[src/rtl/eth_frame_stream_gen.sv]
// AXI-Stream Ethernet frame source: DA/SA/EtherType header, counting payload, zero padding to 60 bytes.
// Define ETH_GEN_IFG_EN to insert IFG_CYCLES idle cycles between frames of a burst.
module eth_frame_stream_gen #(
  parameter int DATA_W      = 32,
  parameter int MAX_PAYLOAD = 1500,
  parameter int MIN_PAYLOAD = 46,
  parameter int IFG_CYCLES  = 12
) (
  input  logic                clk,
  input  logic                rst_n,
  input  logic                i_start,
  input  logic [47:0]         i_dest_mac,
  input  logic [47:0]         i_src_mac,
  input  logic [15:0]         i_ether_type,
  input  logic [10:0]         i_payload_len,
  input  logic [15:0]         i_frame_count,
  input  logic                i_tx_tready,
  output logic [DATA_W-1:0]   o_tx_data,
  output logic [DATA_W/8-1:0] o_tx_tkeep,
  output logic                o_tx_tvalid,
  output logic                o_tx_tlast,
  output logic                o_busy,
  output logic                o_done,
  output logic [15:0]         o_frames_sent
);
  // state | meaning
  // IDLE  | waiting for i_start, config may change freely
  // SEND  | presenting frame beats, advancing on tvalid & tready
  // GAP   | inter-frame idle (ETH_GEN_IFG_EN builds only)
  // DONE  | one-cycle o_done pulse, then back to IDLE
  localparam int BYTES = DATA_W / 8;
  localparam int CNT_W = $clog2(14 + MAX_PAYLOAD + BYTES + 1);
  localparam int K_W   = CNT_W + 1;
  localparam int GAP_W = (IFG_CYCLES > 1) ? $clog2(IFG_CYCLES) : 1;
  localparam logic [K_W-1:0] HDR_LEN = K_W'(14);

  typedef enum logic [1:0] {S_IDLE, S_SEND, S_GAP, S_DONE} state_t;
  state_t state, state_nxt;

  logic [47:0]      da_q, sa_q;
  logic [15:0]      type_q;
  logic [CNT_W-1:0] pay_len_q, frame_len_q, ptr_q;
  logic [CNT_W-1:0] pay_len_c, frame_len_c;
  logic [15:0]      frames_left_q, frames_sent_q;
  logic [GAP_W-1:0] gap_cnt_q;
  logic [111:0]     hdr, hdr_sh;
  logic [K_W-1:0]   k;
  logic             start_ok, beat_xfer, last_beat, frame_end, burst_end;

  assign hdr       = {da_q, sa_q, type_q};
  assign start_ok  = (state == S_IDLE) && i_start;
  assign beat_xfer = (state == S_SEND) && i_tx_tready;
  assign last_beat = ({1'b0, ptr_q} + K_W'(BYTES)) >= {1'b0, frame_len_q};
  assign frame_end = beat_xfer && last_beat;
  assign burst_end = frame_end && (frames_left_q == 16'd1);

  // Payload clamp, then frame length with minimum-size padding
  always_comb begin
    pay_len_c   = CNT_W'(i_payload_len);
    frame_len_c = '0;
    if (int'(i_payload_len) > MAX_PAYLOAD) pay_len_c = CNT_W'(MAX_PAYLOAD);
    if (int'(pay_len_c) < MIN_PAYLOAD) frame_len_c = CNT_W'(14 + MIN_PAYLOAD);
    else                               frame_len_c = pay_len_c + CNT_W'(14);
  end

  always_ff @(posedge clk or negedge rst_n) begin
    if (!rst_n) state <= S_IDLE;
    else        state <= state_nxt;
  end

  always_comb begin
    state_nxt   = state;
    o_tx_tvalid = 1'b0;
    o_tx_tlast  = 1'b0;
    o_busy      = 1'b0;
    o_done      = 1'b0;
    case (state)
      S_IDLE: if (i_start) state_nxt = S_SEND;
      S_SEND: begin
        o_tx_tvalid = 1'b1;
        o_tx_tlast  = last_beat;
        o_busy      = 1'b1;
        if (frame_end) begin
          if (burst_end) state_nxt = S_DONE;
`ifdef ETH_GEN_IFG_EN
          else if (IFG_CYCLES > 0) state_nxt = S_GAP;
`endif
        end
      end
      S_GAP: begin
        o_busy = 1'b1;
        if (gap_cnt_q == '0) state_nxt = S_SEND;
      end
      S_DONE: begin
        o_done    = 1'b1;
        state_nxt = S_IDLE;
      end
      default: state_nxt = S_IDLE;
    endcase
  end

  always_ff @(posedge clk or negedge rst_n) begin
    if (!rst_n) begin
      da_q          <= '0;
      sa_q          <= '0;
      type_q        <= '0;
      pay_len_q     <= '0;
      frame_len_q   <= '0;
      ptr_q         <= '0;
      frames_left_q <= '0;
      frames_sent_q <= '0;
      gap_cnt_q     <= '0;
    end else begin
      if (start_ok) begin
        da_q          <= i_dest_mac;
        sa_q          <= i_src_mac;
        type_q        <= i_ether_type;
        pay_len_q     <= pay_len_c;
        frame_len_q   <= frame_len_c;
        ptr_q         <= '0;
        frames_sent_q <= '0;
        frames_left_q <= (i_frame_count == 16'd0) ? 16'd1 : i_frame_count;
      end else if (beat_xfer) begin
        if (last_beat) begin
          ptr_q         <= '0;
          frames_sent_q <= frames_sent_q + 16'd1;
          frames_left_q <= frames_left_q - 16'd1;
        end else begin
          ptr_q <= ptr_q + CNT_W'(BYTES);
        end
      end
      // Reloaded outside GAP so the gap always lasts exactly IFG_CYCLES
      if (state == S_GAP) gap_cnt_q <= gap_cnt_q - 1'b1;
      else                gap_cnt_q <= GAP_W'(IFG_CYCLES - 1);
    end
  end

  always_comb begin
    o_tx_data  = '0;
    o_tx_tkeep = '0;
    k          = '0;
    hdr_sh     = '0;
    if (state == S_SEND) begin
      for (int i = 0; i < BYTES; i++) begin
        k      = {1'b0, ptr_q} + K_W'(i);
        hdr_sh = hdr << {k[3:0], 3'b000};
        if (k < {1'b0, frame_len_q}) begin
          o_tx_tkeep[BYTES-1-i] = 1'b1;
          if (k < HDR_LEN)
            o_tx_data[DATA_W-1-8*i -: 8] = hdr_sh[111:104];
          else if (k < HDR_LEN + {1'b0, pay_len_q})
            o_tx_data[DATA_W-1-8*i -: 8] = 8'(k - HDR_LEN);
        end
      end
    end
  end

  assign o_frames_sent = frames_sent_q;

endmodule
[config.mk]
export PLATFORM = ihp-sg13g2
export DESIGN_NAME = eth_frame_stream_gen
export DESIGN_NICKNAME = d
export VERILOG_FILES = /design/src/rtl/eth_frame_stream_gen.sv
export SDC_FILE = /design/constraint.sdc
export NUM_CORES = 1
export LEC_CHECK = 0
export BUFFER_PORTS_ARGS = -buffer_cell sg13g2_buf_4
export CAP_MARGIN = 20
export CORE_UTILIZATION = 58
export DETAILED_ROUTE_END_ITERATION = 16
export PLACE_DENSITY = 0.79
export SYNTH_ARGS = -nofsm -noshare
export SYNTH_HDL_FRONTEND = slang
export SYNTH_SLANG_ARGS = --single-unit
[constraint.sdc]
create_clock -name clk -period 2 [get_ports clk]
set_clock_uncertainty 0.2 [all_clocks]
set_input_delay 0.2 -clock clk [delete_from_list [all_inputs] [get_ports clk]]
set_output_delay 0.2 -clock clk [all_outputs]
set_load 0.05 [all_outputs]
[ihp-sg13g2_excerpts/config.mk]
# From ihp-sg13g2/config.mk (excerpt)
# The design's config.mk overrides what is set with ?=.
export DONT_USE_CELLS += \
sg13g2_lgcp_1 \
sg13g2_sighold \
sg13g2_slgcp_1 \
sg13g2_dfrbp_2
export IO_PLACER_V ?= Metal2
export IO_PLACER_H ?= Metal3
export MIN_ROUTING_LAYER    ?= Metal2
export MAX_ROUTING_LAYER    ?= Metal5
[ihp-sg13g2_excerpts/tech.lef]
# From ihp-sg13g2/lef/sg13g2_tech.lef (excerpt)
LAYER Metal1
  TYPE ROUTING ;
  DIRECTION HORIZONTAL ;
  PITCH 0.42 ;
  WIDTH 0.16 ;
END Metal1
LAYER Metal2
  TYPE ROUTING ;
  DIRECTION VERTICAL ;
  PITCH 0.48 ;
  WIDTH 0.20 ;
END Metal2
LAYER Metal3
  TYPE ROUTING ;
  DIRECTION HORIZONTAL ;
  PITCH 0.42 ;
  WIDTH 0.20 ;
END Metal3
LAYER Metal4
  TYPE ROUTING ;
  DIRECTION VERTICAL ;
  PITCH 0.48 ;
  WIDTH 0.20 ;
END Metal4
LAYER Metal5
  TYPE ROUTING ;
  DIRECTION HORIZONTAL ;
  PITCH 0.42 ;
  WIDTH 0.20 ;
END Metal5
# From ihp-sg13g2/lef/sg13g2_stdcell.lef (excerpt)
SITE CoreSite
  CLASS CORE ;
  SIZE 0.48 BY 3.78 ;
END CoreSite
[ihp-sg13g2_excerpts/setRC.tcl]
# From ihp-sg13g2/setRC.tcl (excerpt)
# Resistance in kohm and capacitance in pF, per um of wire. Final timing uses extracted values instead.
set_layer_rc -layer Metal2 -resistance 2.53519E-03 -capacitance 1.69121E-04
set_layer_rc -layer Metal3 -resistance 1.54329E-03 -capacitance 1.82832E-04
set_layer_rc -layer Metal4 -resistance 6.31424E-04 -capacitance 1.66454E-04
set_layer_rc -layer Metal5 -resistance 6.84051E-04 -capacitance 8.57431E-05
set_wire_rc -signal -resistance 2.07259E-03 -capacitance 1.73072E-04
set_wire_rc -clock -resistance 2.48603E-03 -capacitance 1.44812E-04
[ihp-sg13g2_excerpts/cells.lib]
/* An excerpt, not the whole library; the values are those that the flow read. Cells: for some kinds
   of gate, the type with the most instances after synthesis. It also covers part of the worst setup
   path after synthesis. Delay tables are given for some arcs of that path. The other tables are
   samples, cut to their first index points. Everything else is left out. */
/* ihp-sg13g2/lib/sg13g2_stdcell_typ_1p20V_25C.lib */
library (sg13g2_stdcell_typ_1p20V_25C) {
  delay_model : table_lookup;
  capacitive_load_unit (1,pf);
  leakage_power_unit : "1pW";
  time_unit : "1ns";
  voltage_unit : "1V";
  input_threshold_pct_fall : 50;
  input_threshold_pct_rise : 50;
  nom_temperature : 25;
  nom_voltage : 1.2;
  output_threshold_pct_fall : 50;
  output_threshold_pct_rise : 50;
  slew_lower_threshold_pct_fall : 20;
  slew_lower_threshold_pct_rise : 20;
  slew_upper_threshold_pct_fall : 80;
  slew_upper_threshold_pct_rise : 80;
  operating_conditions (sg13g2_stdcell_typ_1p20V_25C) {
    process : 1;
    temperature : 25;
    voltage : 1.2;
  }
  lu_table_template (TIMING_DELAY_7x7ds1) {
    variable_1 : input_net_transition;
    variable_2 : total_output_net_capacitance;
  }
  power_lut_template (passive_POWER_7x1ds1) {
    variable_1 : input_transition_time;
  }
  cell (sg13g2_dfrbpq_1) {
    area : 48.9888;
    cell_leakage_power : 510.516;
    pin (Q) {
      direction : "output";
      function : "IQ";
      max_capacitance : 0.3;
      timing () {
        related_pin : "CLK";
        timing_sense : non_unate;
        timing_type : rising_edge;
        cell_fall (TIMING_DELAY_7x7ds1) {
          index_1 ("0.0186, 0.0966, 0.174, 0.3294, 0.6408, 1.263, 2.5074");
          index_2 ("0.001, 0.0234, 0.039, 0.0648, 0.108, 0.18, 0.3");
          values ( \
            "0.154285, 0.209118, 0.243731, 0.300859, 0.396453, 0.555453, 0.820278", \
            "0.191894, 0.246853, 0.281603, 0.338701, 0.434144, 0.593605, 0.857955", \
            "0.217177, 0.272107, 0.306819, 0.363899, 0.459339, 0.618299, 0.883161", \
            "0.253708, 0.308658, 0.343414, 0.400468, 0.495945, 0.654813, 0.919667", \
            "0.304544, 0.359502, 0.394272, 0.451322, 0.546755, 0.705678, 0.97054", \
            "0.373717, 0.428682, 0.463415, 0.520528, 0.615938, 0.774976, 1.03977", \
            "0.460282, 0.51517, 0.549932, 0.607023, 0.702482, 0.861511, 1.12629" \
          );
        }
      }
    }
    pin (CLK) {
      direction : "input";
      capacitance : 0.00276968;
      internal_power () {
        rise_power (passive_POWER_7x1ds1) {
          index_1 ("0.0186, 0.0966, 0.174");
          values ( \
            "0.0110468, 0.0106605, 0.0106869" \
          );
        }
      }
    }
    pin (D) {
      direction : "input";
      capacitance : 0.00141962;
    }
    pin (RESET_B) {
      direction : "input";
      capacitance : 0.00508666;
    }
    ff (IQ,IQN) {
      clear : "RESET_B'";
      clocked_on : "CLK";
      next_state : "D";
    }
  }
  cell (sg13g2_mux2_1) {
    area : 18.144;
    cell_leakage_power : 246.339;
    pin (X) {
      direction : "output";
      function : "(!S*A0)+(S*A1)";
      max_capacitance : 0.3;
    }
    pin (A0) {
      direction : "input";
      capacitance : 0.00278055;
    }
    pin (A1) {
      direction : "input";
      capacitance : 0.00288461;
    }
    pin (S) {
      direction : "input";
      capacitance : 0.00505031;
    }
  }
  cell (sg13g2_nand2_1) {
    area : 7.2576;
    cell_leakage_power : 81.2456;
    pin (Y) {
      direction : "output";
      function : "!(A*B)";
      max_capacitance : 0.3;
    }
    pin (A) {
      direction : "input";
      capacitance : 0.00288593;
    }
    pin (B) {
      direction : "input";
      capacitance : 0.00297812;
    }
  }
  cell (sg13g2_nor2_1) {
    area : 7.2576;
    cell_leakage_power : 82.9235;
    pin (Y) {
      direction : "output";
      function : "!(A+B)";
      max_capacitance : 0.3;
    }
    pin (A) {
      direction : "input";
      capacitance : 0.00304068;
    }
    pin (B) {
      direction : "input";
      capacitance : 0.00291906;
    }
  }
  cell (sg13g2_o21ai_1) {
    area : 9.072;
    cell_leakage_power : 126.64;
    pin (Y) {
      direction : "output";
      function : "!((A1+A2)*B1)";
      max_capacitance : 0.3;
      timing () {
        related_pin : "A1";
        timing_sense : negative_unate;
        timing_type : combinational;
        cell_rise (TIMING_DELAY_7x7ds1) {
          index_1 ("0.0186, 0.0966, 0.174, 0.3294, 0.6408, 1.263, 2.5074");
          index_2 ("0.001, 0.0234, 0.039, 0.0648, 0.108, 0.18, 0.3");
          values ( \
            "0.0668415, 0.223627, 0.330984, 0.508018, 0.804765, 1.29807, 2.12143", \
            "0.0953483, 0.256032, 0.363672, 0.540956, 0.837477, 1.33134, 2.15476", \
            "0.113884, 0.283765, 0.391799, 0.569293, 0.86581, 1.36012, 2.18272", \
            "0.14018, 0.334521, 0.447091, 0.626565, 0.923634, 1.41808, 2.24234", \
            "0.177062, 0.419033, 0.545726, 0.737104, 1.04045, 1.5361, 2.35958", \
            "0.230108, 0.545586, 0.69841, 0.92049, 1.25197, 1.76604, 2.59242", \
            "0.311662, 0.729801, 0.929623, 1.20332, 1.59581, 2.17108, 3.04503" \
          );
        }
      }
    }
    pin (A1) {
      direction : "input";
      capacitance : 0.00337155;
    }
    pin (A2) {
      direction : "input";
      capacitance : 0.0033406;
    }
    pin (B1) {
      direction : "input";
      capacitance : 0.00320963;
    }
  }
}
Word-level counts from Yosys, hierarchy flattened
Cells that the tools add are included.

Word-level logic and storage cells: 103. Output and inout bits: 56. Flip-flop bits (word level): 183.

Shift operators: 4. Magnitude comparators: 15. Add/sub/neg operators: 14. Equality and inequality tests: 8. Mux-type cells: 40. Reductions and logical operators: 12.

Operators by type and width (count): 112-bit by 7-bit << shifter with 112-bit output (4); 16-bit 2-to-1 mux (7); 8-bit 2-to-1 mux (12); 11-bit 2-to-1 mux (5); 12-bit by 11-bit < comparator with 1-bit output (3); 12-bit < comparator (3); 12-bit by 4-bit < comparator with 1-bit output (second input constant) (3); 32-bit 2-to-1 mux (1); 8-bit by 4-bit subtractor with 8-bit output (second input constant) (4); 11-bit by 2-bit adder with 12-bit output (second input constant) (2); 16-bit by 1-bit adder with 16-bit output (second input constant) (1); 16-bit by 1-bit equality test with 1-bit output (second input constant) (1); 16-bit zero test (1); 16-bit by 1-bit subtractor with 16-bit output (second input constant) (1); 11-bit by 1-bit adder with 12-bit output (second input constant) (1); 11-bit by 3-bit adder with 12-bit output (second input constant) (1); 4-bit by 11-bit adder with 12-bit output (first input constant) (1); 12-bit by 11-bit >= comparator with 1-bit output (1); 11-bit by 12-bit < comparator with 1-bit output (1); 11-bit by 3-bit adder with 11-bit output (second input constant) (1); 11-bit by 4-bit adder with 11-bit output (second input constant) (1); 11-bit > comparator (second input constant) (1); 11-bit < comparator (1); 11-bit by 4-bit < comparator with 1-bit output (second input constant) (1); other kinds (16) (35).

Longest topological paths before layout
Depth in word-level cells: 7. Gate-level depth with buffers: 12.

Worst setup path before layout
No wires, ideal clock.

Kind: register -> output. Start: register state[1]. End: output port o_tx_data[16]. Buffers on the path: 1. Cell stages (with the launch flop): 10. Arrival time: 1.856 ns. Slack: -0.256 ns. Cells stage by stage: dfrbpq_1 > nand2b_1 > buf_2 > inv_1 > o21ai_1 > nor2_1 > o21ai_1 > nor2_1 > nand2_1 > o21ai_1.

Cells in the longest elaborated chain, start to end: 2.

Ends and longest elaborated chain: start, declared (RTL line 38) `state_t state, state_nxt;`; start signal, assigned (RTL line 68) `else state <= state_nxt;`; 2-bit by 1-bit equality test with 1-bit output (RTL line 143) `if (state == S_SEND) begin`; 32-bit 2-to-1 mux (RTL line 143); end, declared (RTL line 18) `output logic [DATA_W-1:0] o_tx_data,`.

Every way passes these cells.

Worst setup path in the final report
Start: register ptr_q[5]. End: output port o_tx_data[10].

Cells in the longest elaborated chain, start to end: 6. Elaborated cells between the ends (all ways): 8. Those cells by class: add/sub: 1; order compare: 3; mux: 4.

Ends and longest elaborated chain: start, declared (RTL line 42) `logic [CNT_W-1:0] pay_len_q, frame_len_q, ptr_q;`; start signal, assigned (RTL line 129) `ptr_q <= ptr_q + CNT_W'(BYTES);`; 11-bit by 2-bit adder with 12-bit output (*) (RTL line 145) `k = {1'b0, ptr_q} + K_W'(i);`; 12-bit < comparator (RTL line 151) `else if (k < HDR_LEN + {1'b0, pay_len_q})`; 8-bit 2-to-1 mux (RTL line 151); 8-bit 2-to-1 mux (RTL line 149) `if (k < HDR_LEN)`; 8-bit 2-to-1 mux (*) (RTL line 147) `if (k < {1'b0, frame_len_q}) begin`; 32-bit 2-to-1 mux (*) (RTL line 143).

Every way passes the cells marked *; elsewhere a longest branch is shown, timed or not.

Cells and area after synthesis, for the excerpt's cell types
Instances and area: dfrbpq_1 (count 181, area 8867.0 um^2); mux2_1 (count 146, area 2649.0 um^2); o21ai_1 (count 91, area 825.6 um^2); nor2_1 (count 86, area 624.2 um^2); nand2_1 (count 71, area 515.3 um^2); other types (35) (count 578, area 6528.8 um^2); total (count 1153, area 20009.8 um^2).

Slew, load and delay along the worst setup path after synthesis
No wires, ideal clock.

Kind: register -> output. Clock arrival at the launching flip-flop: 0.0000 ns.

Arcs: dfrbpq_1 (pins CLK->Q, transitions rise->fall, input slew 0.0000 ns, fanout 5, load capacitance 0.0131 pF, arc delay 0.1748 ns, arrival at the output 0.1748 ns); nand2b_1 (pins A_N->Y, transitions fall->fall, input slew 0.0490 ns, fanout 1, load capacitance 0.0026 pF, arc delay 0.0820 ns, arrival at the output 0.2568 ns); buf_2 (pins A->X, transitions fall->fall, input slew 0.0354 ns, fanout 8, load capacitance 0.0237 pF, arc delay 0.0996 ns, arrival at the output 0.3564 ns); inv_1 (pins A->Y, transitions fall->rise, input slew 0.0490 ns, fanout 8, load capacitance 0.0714 pF, arc delay 0.2352 ns, arrival at the output 0.5916 ns); o21ai_1 (pins B1->Y, transitions rise->fall, input slew 0.2942 ns, fanout 1, load capacitance 0.0028 pF, arc delay 0.0869 ns, arrival at the output 0.6785 ns); nor2_1 (pins B->Y, transitions fall->rise, input slew 0.0718 ns, fanout 2, load capacitance 0.0056 pF, arc delay 0.0800 ns, arrival at the output 0.7585 ns); o21ai_1 (pins B1->Y, transitions rise->fall, input slew 0.0736 ns, fanout 4, load capacitance 0.0119 pF, arc delay 0.0979 ns, arrival at the output 0.8564 ns); nor2_1 (pins B->Y, transitions fall->rise, input slew 0.0910 ns, fanout 4, load capacitance 0.0588 pF, arc delay 0.4047 ns, arrival at the output 1.2611 ns); nand2_1 (pins A->Y, transitions rise->fall, input slew 0.4915 ns, fanout 2, load capacitance 0.0066 pF, arc delay 0.1469 ns, arrival at the output 1.4080 ns); o21ai_1 (pins A1->Y, transitions fall->rise, input slew 0.1195 ns, fanout 1, load capacitance 0.0500 pF, arc delay 0.4476 ns, arrival at the output 1.8556 ns).

Arrival time: 1.8556 ns. Required time: 1.6000 ns. Slack: -0.2556 ns.

==> run metrics <==
number of DRC markers in iteration 0 1,401; main combinational cell family by area after synthesis simple AND/OR/NAND/NOR gates; RD Place Congestion 0.567; worst path cell trace buf_8 > nor2_1 > buf_2 > nand3b_1 > nand3_1 > o21ai_1 > nand4_1 > buf_2 > a22oi_1 > o21ai_1 > o21ai_1 > buf_4; total global routing track utilization 16.5%; Slew @ Worst Pin 0.483 ns; total gr overflow 0; WL final 69,700 um; CP Max Fanout 8; internal power 10.4 mW; Die W 221 um; mux contribution to synthesized area 16.1%; Well Taps 0; compound-cell area share of the yosys netlist 9.81%; share of layout cells above drive strength 1 23.7%; H-tree Lvls 5; Worst Path Required 1.60 ns; FMAX 0.384 GHz; status finished with violations; wl on Metal2 31,400 um; core area 33,600 um2; chip height 221 um; port bufs 198; power per cell area 540 nW/um2; crit path DAT 2.21 ns; commonest cells after routing, fill and taps aside 188 x buf_4, 173 x buf_1, 166 x dfrbpq_1, 146 x mux2_1, 141 x dlygate4sd3_1; crit path kind flip-flop to output port; Setup WS pre-CTS -0.0818 ns; Via-to-Cell Ratio 7.56; wire length on Metal3 26,000 um; Seq/Total Area, Yosys 44.3%; Final setup viols 77; Top cell by count, worst path o21ai_1; Initial Util 59.5%; critical path's slowest cell dfrbpq_2; WL/cell 40.8 um; RSZ-0062 raised after global routing yes; crit start category flip-flop; first-pass GRT wire length 90,900 um; clock slew at reported path FFs 0.03 ns; min Tclk post-route 2.61 ns; Synth area leaders dfrbpq_1 44%, mux2_1 13%, o21ai_1 4.1%; violated checks max-fanout violations, negative setup slack; Sequential Power Share 34.1%; pin count of the biggest net entering global routing 17; fin crit share 130%; via count 12,909; Pwr Total 15.5 mW; most common cell after layout, fill and taps aside buf_4; fillers 883; Top Ports 199; sw frac 32.5%; area grow syn2layout 43.1%; Synth Register Bits 181; syn_area_per_cell 17.4 um2; Psw 5.02 mW; dominant cell type by area after synthesis dfrbpq_1; xor and xnor fraction of the mapped netlist area 1.81%; Net Count, Synth 1,296; Synth Instances 1,153; Yosys cell types 40; Longest Clk Path Bufs 3; Slew HR 80.7%; Fin Hold WS 0.0368 ns; cell family with most CP delay compound AO/OA/AOI/OAI gates; Comb pwr share 41.6%; Lkg Pwr 658 nW; CTS tree built; CTS Buf Count 49; worst stage delay on the critical path 0.20 ns; nets 1,841; post-route ant nets 0; drt pass-1 iters 5; peak supply drop 9.28 mV; Synth Warn # 1; Cell Area, Synth 20,000 um2; WL Metal4 11,900 um; number of hold violations in the final report 0; Crit. End Element output port; initial antenna violation count 0; Cell Rows 48; Buf/Inv on CP 4; Hold Path Class input port to async pin; clock sinks 181; pins over their fanout limit 1; Max-Cap Viols 0; number of diodes 0; Final Worst Setup Slack -0.605 ns; # DRC 0; fin. max-slew vios 0; DP HPWL 36,900 um; Worst-Skew Late Latency 0.38 ns; full die area 48,700 um2; share of the synthesized area in the top cell type 44.3%; via count of the first global-routing pass 11,633; clock network power share 24.3%; root buf cell buf_8; post-synthesis simple-gate area fraction 20.9%
[through the flow]
step	TNS (ns)	instances	utilization [%]	instance area, um2
after floorplan	-0.181	1153	-	20000
after global placement	-0.781	1460	70.0	23500
after detailed placement	-0.954	1460	70.0	23500
after CTS	-12.38	1682	82.9	27900
after global routing	-28.77	1707	85.2	28600
final	-22.38	1707	85.2	28600
[registers in the layout, indices dropped and copies added, names as in the netlist]
register and count:
frames_left_q 16, type_q 16, sa_q 48, o_frames_sent 16, ptr_q 9, frame_len_q 11, pay_len_q 11, state 2
gap_cnt_q 4, da_q 48
[cell usage after synthesis, drive strengths merged]
cell type / n
o21ai: 91
buf: 101
dfrbpq: 181
nand2: 73
a21o: 10
mux4: 15
nand4: 18
or3: 7
nand3b: 11
xnor2: 13
and4: 13
mux2: 146
and3: 11
nor2b: 18
a21oi: 51
inv: 44
nor3: 33
nor4: 17
nor2: 87
a22oi: 32
nand3: 69
or4: 13
and2: 32
xor2: 12
or2: 17
a221oi: 13
nand2b: 25
[worst register-to-register path: stages (launching register included)]
cell and delay [ns]:
dfrbpq_2 0.20, buf_8 0.08, buf_16 0.07, nand3_1 0.13, xnor2_1 0.17, buf_4 0.11, a21oi_2 0.09, a221oi_1 0.07
nor4_2 0.23, a21oi_2 0.13, buf_8 0.10, buf_8 0.07, buf_16 0.08, buf_16 0.08, o21ai_1 0.16, nand4_1 0.19
[repair_timing]
item,CTS,global route
setup buffers,23,26
setup endpoints to repair,46,78
hold buffers,141,0
pin swaps,31,85
cloned,0,0
resized for setup,69,71
hold endpoints to repair,151,0
[per-layer routing]
| metal | track usage (%) | part of all wire (%) |
|---|---|---|
| Metal2 | 42.7 | 45 |
| Metal3 | 22.9 | 37 |
| Metal4 | 2.85 | 17 |
| Metal5 | 0 | 0.46 |
[power by group through the flow]
stage          clock (mW)  combinational, mW  sequential, mW
6_report             3.75               6.44            5.27
5_1_grt              3.86               6.65            5.28
4_1_cts              3.59               5.28            5.25
3_5_place_dp            0               4.79            5.27
3_3_place_gp            0               4.74            5.27
2_1_floorplan           0               3.16            5.31
[layout make-up]
cell class / count / area, um2 / area share [%]
clock inverters: 11 / 59.9 / 0.209
flip-flops and latches: 181 / 8890 / 31.1
inverters: 44 / 243 / 0.849
repair buffers: 595 / 8050 / 28.1
clock buffers: 49 / 1500 / 5.25
multi-input cells: 827 / 9900 / 34.6
[path summary, 6_finish.rpt]
| path | from | end | slack, ns | cells past startpoint |
|---|---|---|---|---|
| max | ptr_q[5] | o_tx_data[10] | -0.61 | 12 |
| min | rst_n | sa_q[17] | 0.04 | 2 |
| max reg2reg | ptr_q[2] | frames_left_q[3] | -0.33 | 15 |
| min reg2reg | gap_cnt_q[0] | gap_cnt_q[0] | 0.10 | 1 |
| max in group asynchronous | rst_n | type_q[8] | 1.08 | 3 |
| min in group clk | gap_cnt_q[0] | gap_cnt_q[0] | 0.10 | 1 |
[cell families after synthesis]
kind of cell    after synthesis
xor+xnor                     25
simple gates                444
mux                         161
buf+inv                     145
compound gates              197
flops                       181
No activity file was read; power rests on OpenSTA's default activity.
